[src/rtl/ifa_bus_arbiter.sv]
// Round-robin arbiter and transaction sequencer for the shared ifa memory bus.
// One master at a time owns the bus; memory answers with bus_rdy or the access is timed out.
module ifa_bus_arbiter #(
  parameter int NREQ    = 2,
  parameter int AW      = 8,
  parameter int DW      = 8,
  parameter int TIMEOUT = 16
) (
  input  logic                clk,
  input  logic                rst_n,
  input  logic [NREQ-1:0]     m_req,
  output logic [NREQ-1:0]     m_gnt,
  input  logic [NREQ-1:0]     m_start,
  input  logic [2*NREQ-1:0]   m_mode,
  input  logic [AW*NREQ-1:0]  m_addr,
  input  logic [DW*NREQ-1:0]  m_wdata,
  output logic [NREQ-1:0]     m_rdy,
  output logic                m_err,
  output logic [DW-1:0]       m_rdata,
  output logic                bus_start,
  output logic [1:0]          bus_mode,
  output logic [AW-1:0]       bus_addr,
  output logic [DW-1:0]       bus_wdata,
  input  logic                bus_rdy,
  input  logic [DW-1:0]       bus_rdata,
  output logic                busy
);

  localparam int IW = (NREQ > 2) ? 2 : 1;
  localparam int CW = (TIMEOUT > 2) ? $clog2(TIMEOUT) : 1;

  localparam logic [1:0] ST_IDLE   = 2'd0;
  localparam logic [1:0] ST_GRANT  = 2'd1;
  localparam logic [1:0] ST_ACCESS = 2'd2;

  localparam logic [NREQ-1:0] ONE_HOT0 = NREQ'(1);
  localparam logic [IW-1:0]   LAST_RST = IW'(NREQ - 1);
  localparam logic [CW-1:0]   CNT_LAST = CW'(TIMEOUT - 1);

  logic [1:0]      r_state;
  logic [IW-1:0]   r_win;
  logic [IW-1:0]   r_last;
  logic [CW-1:0]   r_cnt;
  logic [NREQ-1:0] r_gnt;
  logic [NREQ-1:0] r_rdy;
  logic            r_err;
  logic [DW-1:0]   r_rdata;
  logic            r_bus_start;
  logic [1:0]      r_bus_mode;
  logic [AW-1:0]   r_bus_addr;
  logic [DW-1:0]   r_bus_wdata;
  logic            r_busy;

  logic            w_any;
  logic [IW-1:0]   w_pick;
  logic [IW-1:0]   w_idx;

  // Search downward so the candidate just after r_last is written last and wins.
  always_comb begin
    w_any  = 1'b0;
    w_pick = '0;
    w_idx  = '0;
    for (int k = NREQ; k >= 1; k--) begin
      w_idx = IW'((int'(r_last) + k) % NREQ);
      if (m_req[w_idx]) begin
        w_any  = 1'b1;
        w_pick = w_idx;
      end
    end
  end

  always_ff @(posedge clk) begin
    if (!rst_n) begin
      r_state     <= ST_IDLE;
      r_win       <= '0;
      r_last      <= LAST_RST;
      r_cnt       <= '0;
      r_gnt       <= '0;
      r_rdy       <= '0;
      r_err       <= 1'b0;
      r_rdata     <= '0;
      r_bus_start <= 1'b0;
      r_bus_mode  <= '0;
      r_bus_addr  <= '0;
      r_bus_wdata <= '0;
      r_busy      <= 1'b0;
    end else begin
      r_bus_start <= 1'b0;
      r_rdy       <= '0;
      r_err       <= 1'b0;
      case (r_state)
        ST_IDLE: begin
          if (w_any) begin
            r_win   <= w_pick;
            r_gnt   <= ONE_HOT0 << w_pick;
            r_busy  <= 1'b1;
            r_state <= ST_GRANT;
          end
        end
        ST_GRANT: begin
          if (!m_req[r_win]) begin
            r_gnt   <= '0;
            r_last  <= r_win;
            r_busy  <= 1'b0;
            r_state <= ST_IDLE;
          end else if (m_start[r_win]) begin
            r_bus_start <= 1'b1;
            r_bus_mode  <= m_mode[int'(r_win)*2 +: 2];
            r_bus_addr  <= m_addr[int'(r_win)*AW +: AW];
            r_bus_wdata <= m_wdata[int'(r_win)*DW +: DW];
            r_cnt       <= '0;
            r_state     <= ST_ACCESS;
          end
        end
        ST_ACCESS: begin
          r_cnt <= r_cnt + CW'(1);
          // bus_rdy seen alongside our own start strobe belongs to nobody.
          if (bus_rdy && !r_bus_start) begin
            r_rdy   <= ONE_HOT0 << r_win;
            r_rdata <= bus_rdata;
            r_gnt   <= '0;
            r_last  <= r_win;
            r_busy  <= 1'b0;
            r_state <= ST_IDLE;
          end else if (r_cnt == CNT_LAST) begin
            r_rdy   <= ONE_HOT0 << r_win;
            r_err   <= 1'b1;
            r_rdata <= '0;
            r_gnt   <= '0;
            r_last  <= r_win;
            r_busy  <= 1'b0;
            r_state <= ST_IDLE;
          end
        end
        default: begin
          r_gnt   <= '0;
          r_busy  <= 1'b0;
          r_state <= ST_IDLE;
        end
      endcase
    end
  end

  assign m_gnt     = r_gnt;
  assign m_rdy     = r_rdy;
  assign m_err     = r_err;
  assign m_rdata   = r_rdata;
  assign bus_start = r_bus_start;
  assign bus_mode  = r_bus_mode;
  assign bus_addr  = r_bus_addr;
  assign bus_wdata = r_bus_wdata;
  assign busy      = r_busy;

endmodule

[config.mk]
export PLATFORM = ihp-sg13g2
export DESIGN_NAME = ifa_bus_arbiter
export DESIGN_NICKNAME = d
export VERILOG_FILES = /design/src/rtl/ifa_bus_arbiter.sv
export SDC_FILE = /design/constraint.sdc
export NUM_CORES = 1
export LEC_CHECK = 0
export BUFFER_PORTS_ARGS = -buffer_cell sg13g2_buf_4
export CORE_MARGIN = 20
export CORE_UTILIZATION = 45
export CTS_CLUSTER_SIZE = 4
export DETAILED_ROUTE_END_ITERATION = 12
export GPL_ROUTABILITY_DRIVEN = 0
export PLACE_DENSITY = 0.83
export SLEW_MARGIN = 10
export SYNTH_ARGS = -nofsm -noshare
export SYNTH_HDL_FRONTEND = slang
export SYNTH_SLANG_ARGS = --single-unit
[constraint.sdc]
create_clock -name clk -period 1.7 [get_ports clk]
set_clock_uncertainty 0.1 [all_clocks]
set_input_delay 0.255 -clock clk [delete_from_list [all_inputs] [get_ports clk]]
set_output_delay 0.255 -clock clk [all_outputs]
set_load 0.1 [all_outputs]
==> results by group, run 1 <==
Floorplan
  – Core ar.: around 8000 sq um
  – Die H: between 100 and 150 microns
  – Well tap count: 0
  – Ports: 84
  – Die width: 132 microns
  – Rows: 23
  – Starting Density: 0.477
  – Die area: between 15000 and 20000 sq um

Setup path
  – Worst r2r src: r_win
  – CP max FO: 8
  – Reg2Reg Depth: 6
  – Reg-to-reg slack, setup: between 0.3 and 0.4 ns
  – CP arrival: roughly 1.4 ns
  – Crit. End Element: register
  – Critical Path RT: between 1.5 and 2 ns
  – CP Launch Type: register
  – CP dominant cell by count: buf_2
  – Crit-path slowest cell: dfrbpq_1
  – Crit path cell chain: mux2_1 > nand3_1 > buf_2 > buf_2 > nor2b_1 > nor3_2
  – Crit Path Category: reg -> reg
  – Reg2reg end: bus_addr[0]
  – Critical Path Max Stage Delay: around 0.29 ns

Timing
  – Max transition margin: 0.910
  – Max-fanout violation count: 0
  – Slew of the pin with the lowest slew margin: roughly 0.23 ns
  – Setup WS post-layout: 0.343 ns
  – RSZ-0062 raised after global routing: false
  – Final slew viol count: 0
  – Fin crit period: 1.36 ns
  – Final period utilization: 0.798
  – Setup_tns: 0 ns
  – Final setup viols: 0
  – Final hold violations: 0
  – Peak Freq: 737 MHz

CTS
  – Sink Count: 41
  – H-tree Lvls: 3
  – Clock transition at path regs: roughly 0.040 ns
  – Root buffer cell: buf_4
  – Post-cts sizing count: 0
  – Worst-skew pair later-pin latency: about 0.22 ns
  – Setup bufs post-CTS: 0
  – Clock tree buffer depth: 2
  – Cts bufs inserted: 9
  – Post-CTS Hold Buffers: 0
  – TritonCTS clock tree: built

Drt
  – Total Routed Length: between 7 and 8 mm
  – Metal4 wire len: 85 microns
  – Vias per inst: between 5 and 6
  – Initial DRC Count: slightly above 90
  – DRT Metal2 WL: approximately 4.8 mm
  – DRC: 0
  – DR WL/cell: 23.0 microns
  – Drt first pass iters: 4
  – Post-route ant nets: 0
  – Metal3 WL: just over 3 mm
  – Vias: about 1.8k

Min path
  – WHS Path Cells: 3
  – Hold Path Sink: m_gnt[0]
  – Min-Delay Startpoint: m_req[0]
  – Worst Hold Class: in -> reg

Power and ir drop
  – Peak supply drop: between 4 and 5 mV
  – Cell Pwr Density: roughly 400 nW/um^2
  – Leak: 191 nW

Global routing
  – First-pass GRT wire length: approximately 13 mm
  – Number of global-route vias before repair: 1891
  – Largest net degree at the start of global routing: 9
  – Grt total ovfl: 0
  – Initial antenna violation count: 0
  – GRT Util Overall: 0.0669

Layout
  – Area Growth Syn to Fin: 43.3%
  – # fillers: a little over 400
  – N_diodes: 0
  – Share of cells above drive strength 1: 0.323
  – Sequential Area: 2010 sq um
  – Footprint of the multi-input gates: around 1600 sq um
  – # nets final: 393

Synthesis
  – Mean Syn Cell Area: roughly 19 sq um
  – Seq cells post-synth: 41
  – Primary FF master, synth: dfrbpq_1
  – Cell variety after synth: 28
  – Register area share after synthesis: 0.529
  – Yosys warns: 1
  – Syn Inst Count: 205
  – Mapped Area: 3800 sq um

Run status
  – Status: completed

Place
  – DP HPWL: 6.65 mm
  – # port buffers: between 80 and 90
  – Dpl ws: about 0.33 ns

Job
  – Max cap viols: 0
-- flip-flops by register name, indices dropped and copies added, names as in the netlist --
signal and cells:
bus_addr 8, bus_mode 2, bus_start 1, bus_wdata 8, busy 1, m_err 1
m_gnt 2, m_rdata 8, m_rdy 2, r_cnt 4, r_last 1, r_state 2
r_win 1
-- cell usage after synthesis, types with 2 or more instances --
cell type,number,share of area
a21o_1,2,0.0067
nand2b_1,5,0.012
xnor2_1,2,0.0076
a22oi_1,8,0.023
a21oi_1,7,0.017
buf_2,4,0.0096
nor3_1,7,0.017
dfrbpq_1,41,0.53
nand3_1,9,0.021
nand2_1,6,0.011
inv_1,2,0.0029
nor3_2,16,0.069
nor2b_1,22,0.053
buf_1,5,0.0096
or2_1,2,0.0048
buf_4,3,0.011
mux2_1,21,0.10
nor2_1,29,0.055
o21ai_1,5,0.012
-- metal layers --
metal / track usage / vias to the layer above / share of wire
Metal5: 0 / - / 0
Metal2: 0.185 / 769 / 0.60
Metal1: - / 970 / -
Metal3: 0.0946 / 23 / 0.39
Metal4: 0 / 0 / 0.011
-- cells in the final DEF, fill, tap and decap left out, drive strengths merged, types with 5 or more instances in the layout --
cell,instances
buf,108
dfrbpq,41
tiehi,41
nor2,29
nor3,23
nor2b,22
mux2,21
inv,10
nand3,9
a22oi,8
a21oi,7
nand2,6
o21ai,5
nand2b,5
-- report_power, final --
part	switching, W	internal (W)	total (W)
registers	0.0000194	0.00135	0.00137
logic	0.000215	0.000160	0.000375
clock network	0.000225	0.000207	0.000432
total	0.000460	0.00172	0.00218
-- worst max-delay path by stage --
stage / start / to / slack [ns] / cells past startpoint
after CTS: r_win / bus_addr[0] / 0.32 / 6
after floorplan: bus_start / m_rdata[0] / 0.46 / 5
after global placement: m_req[0] / bus_addr[0] / 0.39 / 7
after global routing: r_win / r_cnt[3] / 0.22 / 6
after detailed placement: r_win / bus_addr[0] / 0.33 / 6
final: r_win / bus_addr[0] / 0.34 / 6
-- worst max-delay path, delay by kind of cell (launching register included) --
| family | cells | cell delay (ns) |
|---|---|---|
| flops | 1 | 0.29 |
| mux | 1 | 0.19 |
| simple gates | 3 | 0.37 |
| buf+inv | 2 | 0.28 |
-- cells by family after synthesis --
family,synth area share
and+or+nand+nor,0.262
DFF,0.529
AOI/OAI and AO/OA,0.0582
muxes,0.100
buffers and inverters,0.0416
xor gates and xnor gates,0.00764
other,0.00191
-- area by class of cell --
| type | instances | area share |
|---|---|---|
| clock buffer | 9 | 0.0240 |
| clock inverter | 7 | 0.00700 |
| inverter | 3 | 0.00333 |
| multi-input combinational | 147 | 0.299 |
| sequential | 41 | 0.369 |
| tie | 41 | 0.0546 |
| timing repair buffer | 99 | 0.244 |
-- through the flow --
step / utilization / area (sq um) / total power, W / hold WS, ns / std cells
floorplan: - / 4090 / 0.00164 / 0.185 / 245
global placement: 0.662 / 5280 / 0.00176 / 0.187 / 331
detailed placement: 0.662 / 5280 / 0.00177 / 0.199 / 331
CTS: 0.683 / 5450 / 0.00220 / 0.108 / 347
global route: 0.683 / 5450 / 0.00226 / 0.0981 / 347
finish: 0.683 / 5450 / 0.00218 / 0.119 / 347
(Power assumes the default switching activity.)
==> run 2: changes to the inputs <==
- PLACE_DENSITY: 0.83 -> 0.86
- clock period: 1.7 -> 1.2 ns (I/O delays scaled with it)
==> results by group, run 2 (synthesized netlist as in run 1, its figures left out) <==
Layout
  – # fillers: between 300 and 400
  – Share of cells above drive strength 1: 0.331
  – N_diodes: 0
  – Design Area, Final: around 5500 sq um
  – Commonest non-fill, non-tap cell in the layout: buf_4
  – Area Growth Syn to Fin: 45.5%
  – # nets final: between 400 and 500
  – Highest-count cells in the layout ignoring fill and taps: buf_4, tiehi, dfrbpq_1, nor2_1

CTS
  – Post-CTS Hold Buffers: 0
  – Worst-skew pair later-pin latency: approximately 0.23 ns
  – Setup bufs post-CTS: 0
  – H-tree Lvls: 3
  – Clock transition at path regs: ~0.040 ns
  – Sink Count: 41
  – Clock tree buffer depth: 2
  – Post-cts sizing count: 0
  – TritonCTS clock tree: built
  – Root buffer cell: buf_4
  – Cts bufs inserted: 9

Timing
  – Final period utilization: 0.935
  – Final hold violations: 0
  – Final setup viols: 0
  – Fin crit period: ~1.1 ns
  – Final slew viol count: 0
  – Peak Freq: 892 MHz
  – Max transition margin: 0.897
  – RSZ-0062 raised after global routing: false
  – Max-fanout violation count: 0
  – Setup_tns: 0 ns
  – Slew of the pin with the lowest slew margin: around 0.26 ns

Floorplan
  – Core ar.: about 8000 sq um
  – Starting Density: 0.477
  – Die H: between 100 and 150 microns
  – Rows: 23
  – Ports: between 80 and 90
  – Die area: roughly 17000 sq um
  – Die width: roughly 130 microns
  – Well tap count: 0

Global routing
  – Initial antenna violation count: 0
  – Grt total ovfl: 0
  – Number of global-route vias before repair: between 1.5k and 2k
  – GRT Util Overall: 0.0680
  – First-pass GRT wire length: 12.7 mm
  – Largest net degree at the start of global routing: 9

Drt
  – Post-route ant nets: 0
  – DRC: 0
  – Drt first pass iters: 4
  – DR WL/cell: between 20 and 25 microns
  – Total Routed Length: between 8 and 9 mm
  – Vias: approximately 1.8k
  – Vias per inst: approximately 5.0
  – Initial DRC Count: 57

Power and ir drop
  – Total Power: about 0.0031 W
  – Leak: 193 nW
  – Cell Pwr Density: 563 nW/um^2
  – Peak supply drop: 5.78 mV

Min path
  – Worst Hold Class: in -> reg

Setup path
  – Crit Path Category: reg -> reg
  – CP arrival: roughly 1.1 ns
  – Crit-path slowest cell: dfrbpq_1
  – Crit. End Element: register
  – CP max FO: 8
  – Crit path cell chain: buf_1 > buf_1 > mux2_1 > nor2_1 > nor3_2
  – CP Launch Type: register
  – Critical Path RT: roughly 1.2 ns
  – Critical Path Max Stage Delay: 0.22 ns
  – CP dominant cell by count: buf_1

Place
  – # port buffers: 83
  – DP Area: ~5300 sq um
  – DP HPWL: approximately 7.1 mm

Job
  – Max cap viols: 0

Run status
  – Status: completed
## run 2: cell types whose count changed in the layout (fill, tap and decap cells not counted), sizes merged
cell,previous run,this run
buf,108,117
## run 2: path summary, 6_finish.rpt
check	startpoint	to	slack, ns	depth (start not counted)
worst max register to register	r_win	bus_wdata[7]	0.08	5
worst min register to register	m_rdata[2]	m_rdata[2]	0.21	2
worst max-delay path	r_win	bus_wdata[7]	0.08	5
worst min-delay path	bus_rdata[2]	m_rdata[2]	0.05	3
## run 2: layout make-up
| type | instances | area (sq um) | share of cell area |
|---|---|---|---|
| tie | 41 | 298 | 0.0538 |
| timing repair buffer | 108 | 1400 | 0.254 |
| multi-input combinational | 147 | 1630 | 0.295 |
| clock buffer | 9 | 131 | 0.0236 |
| clock inverter | 7 | 38.1 | 0.00689 |
| sequential | 41 | 2010 | 0.364 |
| inverter | 3 | 18.1 | 0.00328 |
## run 2: critical path: cells and delay by family (launching register included)
family	cells	cell delay, ns
buffers and inverters	2	0.35
flip-flops	1	0.22
multiplexers	1	0.21
AND/OR/NAND/NOR	2	0.12
## run 2: through the flow
step,hold slack (ns),cells,setup slack [ns],util
5_1_grt,0.0313,356,0.00635,0.694
3_5_place_dp,0.197,340,0.0394,0.671
2_1_floorplan,0.181,245,0.142,-
3_3_place_gp,0.184,340,0.106,0.671
4_1_cts,0.0374,356,0.0247,0.692
6_report,0.0458,356,0.0785,0.694
## run 2: power by group
group          switching, W  internal, W
registers         0.0000268      0.00192
logic              0.000314     0.000234
clock network      0.000328     0.000293
## run 2: layer usage
metal	wire length [microns]	vias up	GRT usage
Metal1	-	989	-
Metal3	3140	16	0.0938
Metal4	79	0	0
Metal5	0	-	0
Metal2	5160	775	0.191
==> run 3: changes to the inputs <==
- CORE_MARGIN: 20 -> 17
==> results by group, run 3 (synthesized netlist as in run 1, its figures left out) <==
Layout
  – Commonest non-fill, non-tap cell in the layout: buf_4
  – Area Growth Syn to Fin: 45.7%
  – # nets final: between 400 and 500
  – N_diodes: 0
  – Highest-count cells in the layout ignoring fill and taps: buf_4, tiehi, dfrbpq_1, nor2_1, mux2_1
  – Share of cells above drive strength 1: 0.349
  – Design Area, Final: 5540 sq um

Global routing
  – GRT Util Overall: 0.0691
  – First-pass GRT wire length: 12.0 mm
  – Initial antenna violation count: 0
  – Largest net degree at the start of global routing: 9
  – Grt total ovfl: 0
  – Number of global-route vias before repair: between 1.5k and 2k

CTS
  – H-tree Lvls: 3
  – Sink Count: 41
  – Clock transition at path regs: 0.05 ns
  – TritonCTS clock tree: built
  – Worst-skew pair later-pin latency: ~0.22 ns
  – Root buffer cell: buf_4
  – Clock tree buffer depth: 2
  – Cts bufs inserted: 9

Timing
  – Final slew viol count: 0
  – Peak Freq: a little under 900 MHz
  – Hold WS: about 0.043 ns
  – Slew of the pin with the lowest slew margin: between 0.2 and 0.25 ns
  – Final hold violations: 0
  – Final setup viols: 0
  – Final period utilization: 0.951
  – Max transition margin: 0.903
  – Max-fanout violation count: 0
  – Fin crit period: approximately 1.1 ns

Power and ir drop
  – Leak: 190 nW
  – Internal: around 0.0024 W
  – Peak supply drop: 3.70 mV
  – Reg power frac: 0.628
  – Sw frac: 0.211
  – Sw Pwr: approximately 0.00065 W
  – Cell Pwr Density: 560 nW/um^2
  – Combinational share of power: 0.176
  – Clock share of power: 0.196

Place
  – # port buffers: 83
  – DP HPWL: ~6.5 mm
  – DP Area: ~5300 sq um

Floorplan
  – Die area: between 15000 and 20000 sq um
  – Die width: between 100 and 150 microns
  – Rows: 23
  – Well tap count: 0
  – Ports: 84
  – Die H: between 100 and 150 microns
  – Core ar.: 7930 sq um
  – Starting Density: 0.479

Drt
  – Metal4 wire len: between 60 and 70 microns
  – Vias: around 1.7k
  – Vias per inst: between 4 and 5
  – Total Routed Length: slightly below 8 mm
  – DRC: 0
  – Initial DRC Count: 95
  – Drt first pass iters: 4
  – Metal3 WL: 2.99 mm
  – DR WL/cell: approximately 22 microns
  – DRT Metal2 WL: ~4.7 mm
  – Post-route ant nets: 0

Setup path
  – CP max FO: 7
  – Crit. End Element: register
  – Crit path buf inv count: 1
  – Crit path max-delay family: simple AND/OR/NAND/NOR gates
  – Critical Path Max Stage Delay: 0.27 ns
  – Critical Path RT: roughly 1.2 ns
  – Crit path cell chain: nor2b_2 > buf_1 > nand3_1 > or2_1 > a21oi_1
  – Crit-path slowest cell: dfrbpq_1
  – Crit Path Category: reg -> reg
  – CP arrival: approximately 1.2 ns
  – CP Launch Type: register

Run status
  – Status: completed

Min path
  – Worst Hold Class: in -> reg

Job
  – Max cap viols: 0
==> run 3: changes by cell type in the layout (fill, tap and decap cells not counted) <==
cell     delta
buf_1       -4
buf_2       +3
nor2b_1     -2
nor2b_2     +2
mux2_1      -1
mux2_2      +1
==> run 3: power groups by stage <==
stage | clock [W] | combinational (W) | sequential [W]
final | 0.000608 | 0.000547 | 0.00195
after detailed placement | 0 | 0.000543 | 0.00197
after floorplan | 0 | 0.000193 | 0.00212
after global routing | 0.000690 | 0.000582 | 0.00195
after global placement | 0 | 0.000535 | 0.00197
after CTS | 0.000627 | 0.000544 | 0.00194
==> run 3: worst paths after layout <==
kind              start       end  slack, ns  depth (start not counted)
max          r_state[1]  r_cnt[2]       0.06                          5
min            m_req[0]  m_gnt[0]       0.04                          3
max reg2reg  r_state[1]  r_cnt[2]       0.06                          5
min reg2reg    m_gnt[0]  m_gnt[0]       0.20                          2
==> run 3: layer usage <==
| layer | GRT usage | share of wire |
|---|---|---|
| Metal3 | 0.0981 | 0.38 |
| Metal5 | 0 | 0 |
| Metal4 | 0 | 0.0087 |
| Metal2 | 0.190 | 0.61 |
==> run 3: worst reg2reg max path, stage delays in order (launching register included) <==
cell      delay, ns
dfrbpq_1       0.27
nor2b_2        0.20
buf_1          0.11
nand3_1        0.15
or2_1          0.14
a21oi_1        0.06
==> run 3: cell type report <==
class	instances	area (sq um)
fill	382	2390
sequential	41	2010
multi-input combinational	147	1640
timing repair buffer	107	1400
tie	41	298
clock buffer	9	131
clock inverter	7	38.1
inverter	3	18.1
==> run 3: what timing repair did <==
item / in CTS / in global routing
hold buffers: 0 / 0
endpoints found under the hold margin: 0 / 0
setup endpoints to repair: 0 / 31
resized for setup: 0 / 10
setup buffers: 0 / 0
==> run 3: through the flow <==
step	instances	worst slack [ns]	util	total power (W)	setup TNS (ns)
after global routing	355	-0.0280	0.698	0.00322	-0.0473
after CTS	355	0.00150	0.695	0.00312	0
final	355	0.0585	0.698	0.00310	0
after detailed placement	339	0.00479	0.674	0.00251	0
after floorplan	245	0.142	-	0.00232	0
after global placement	339	0.0459	0.674	0.00250	0
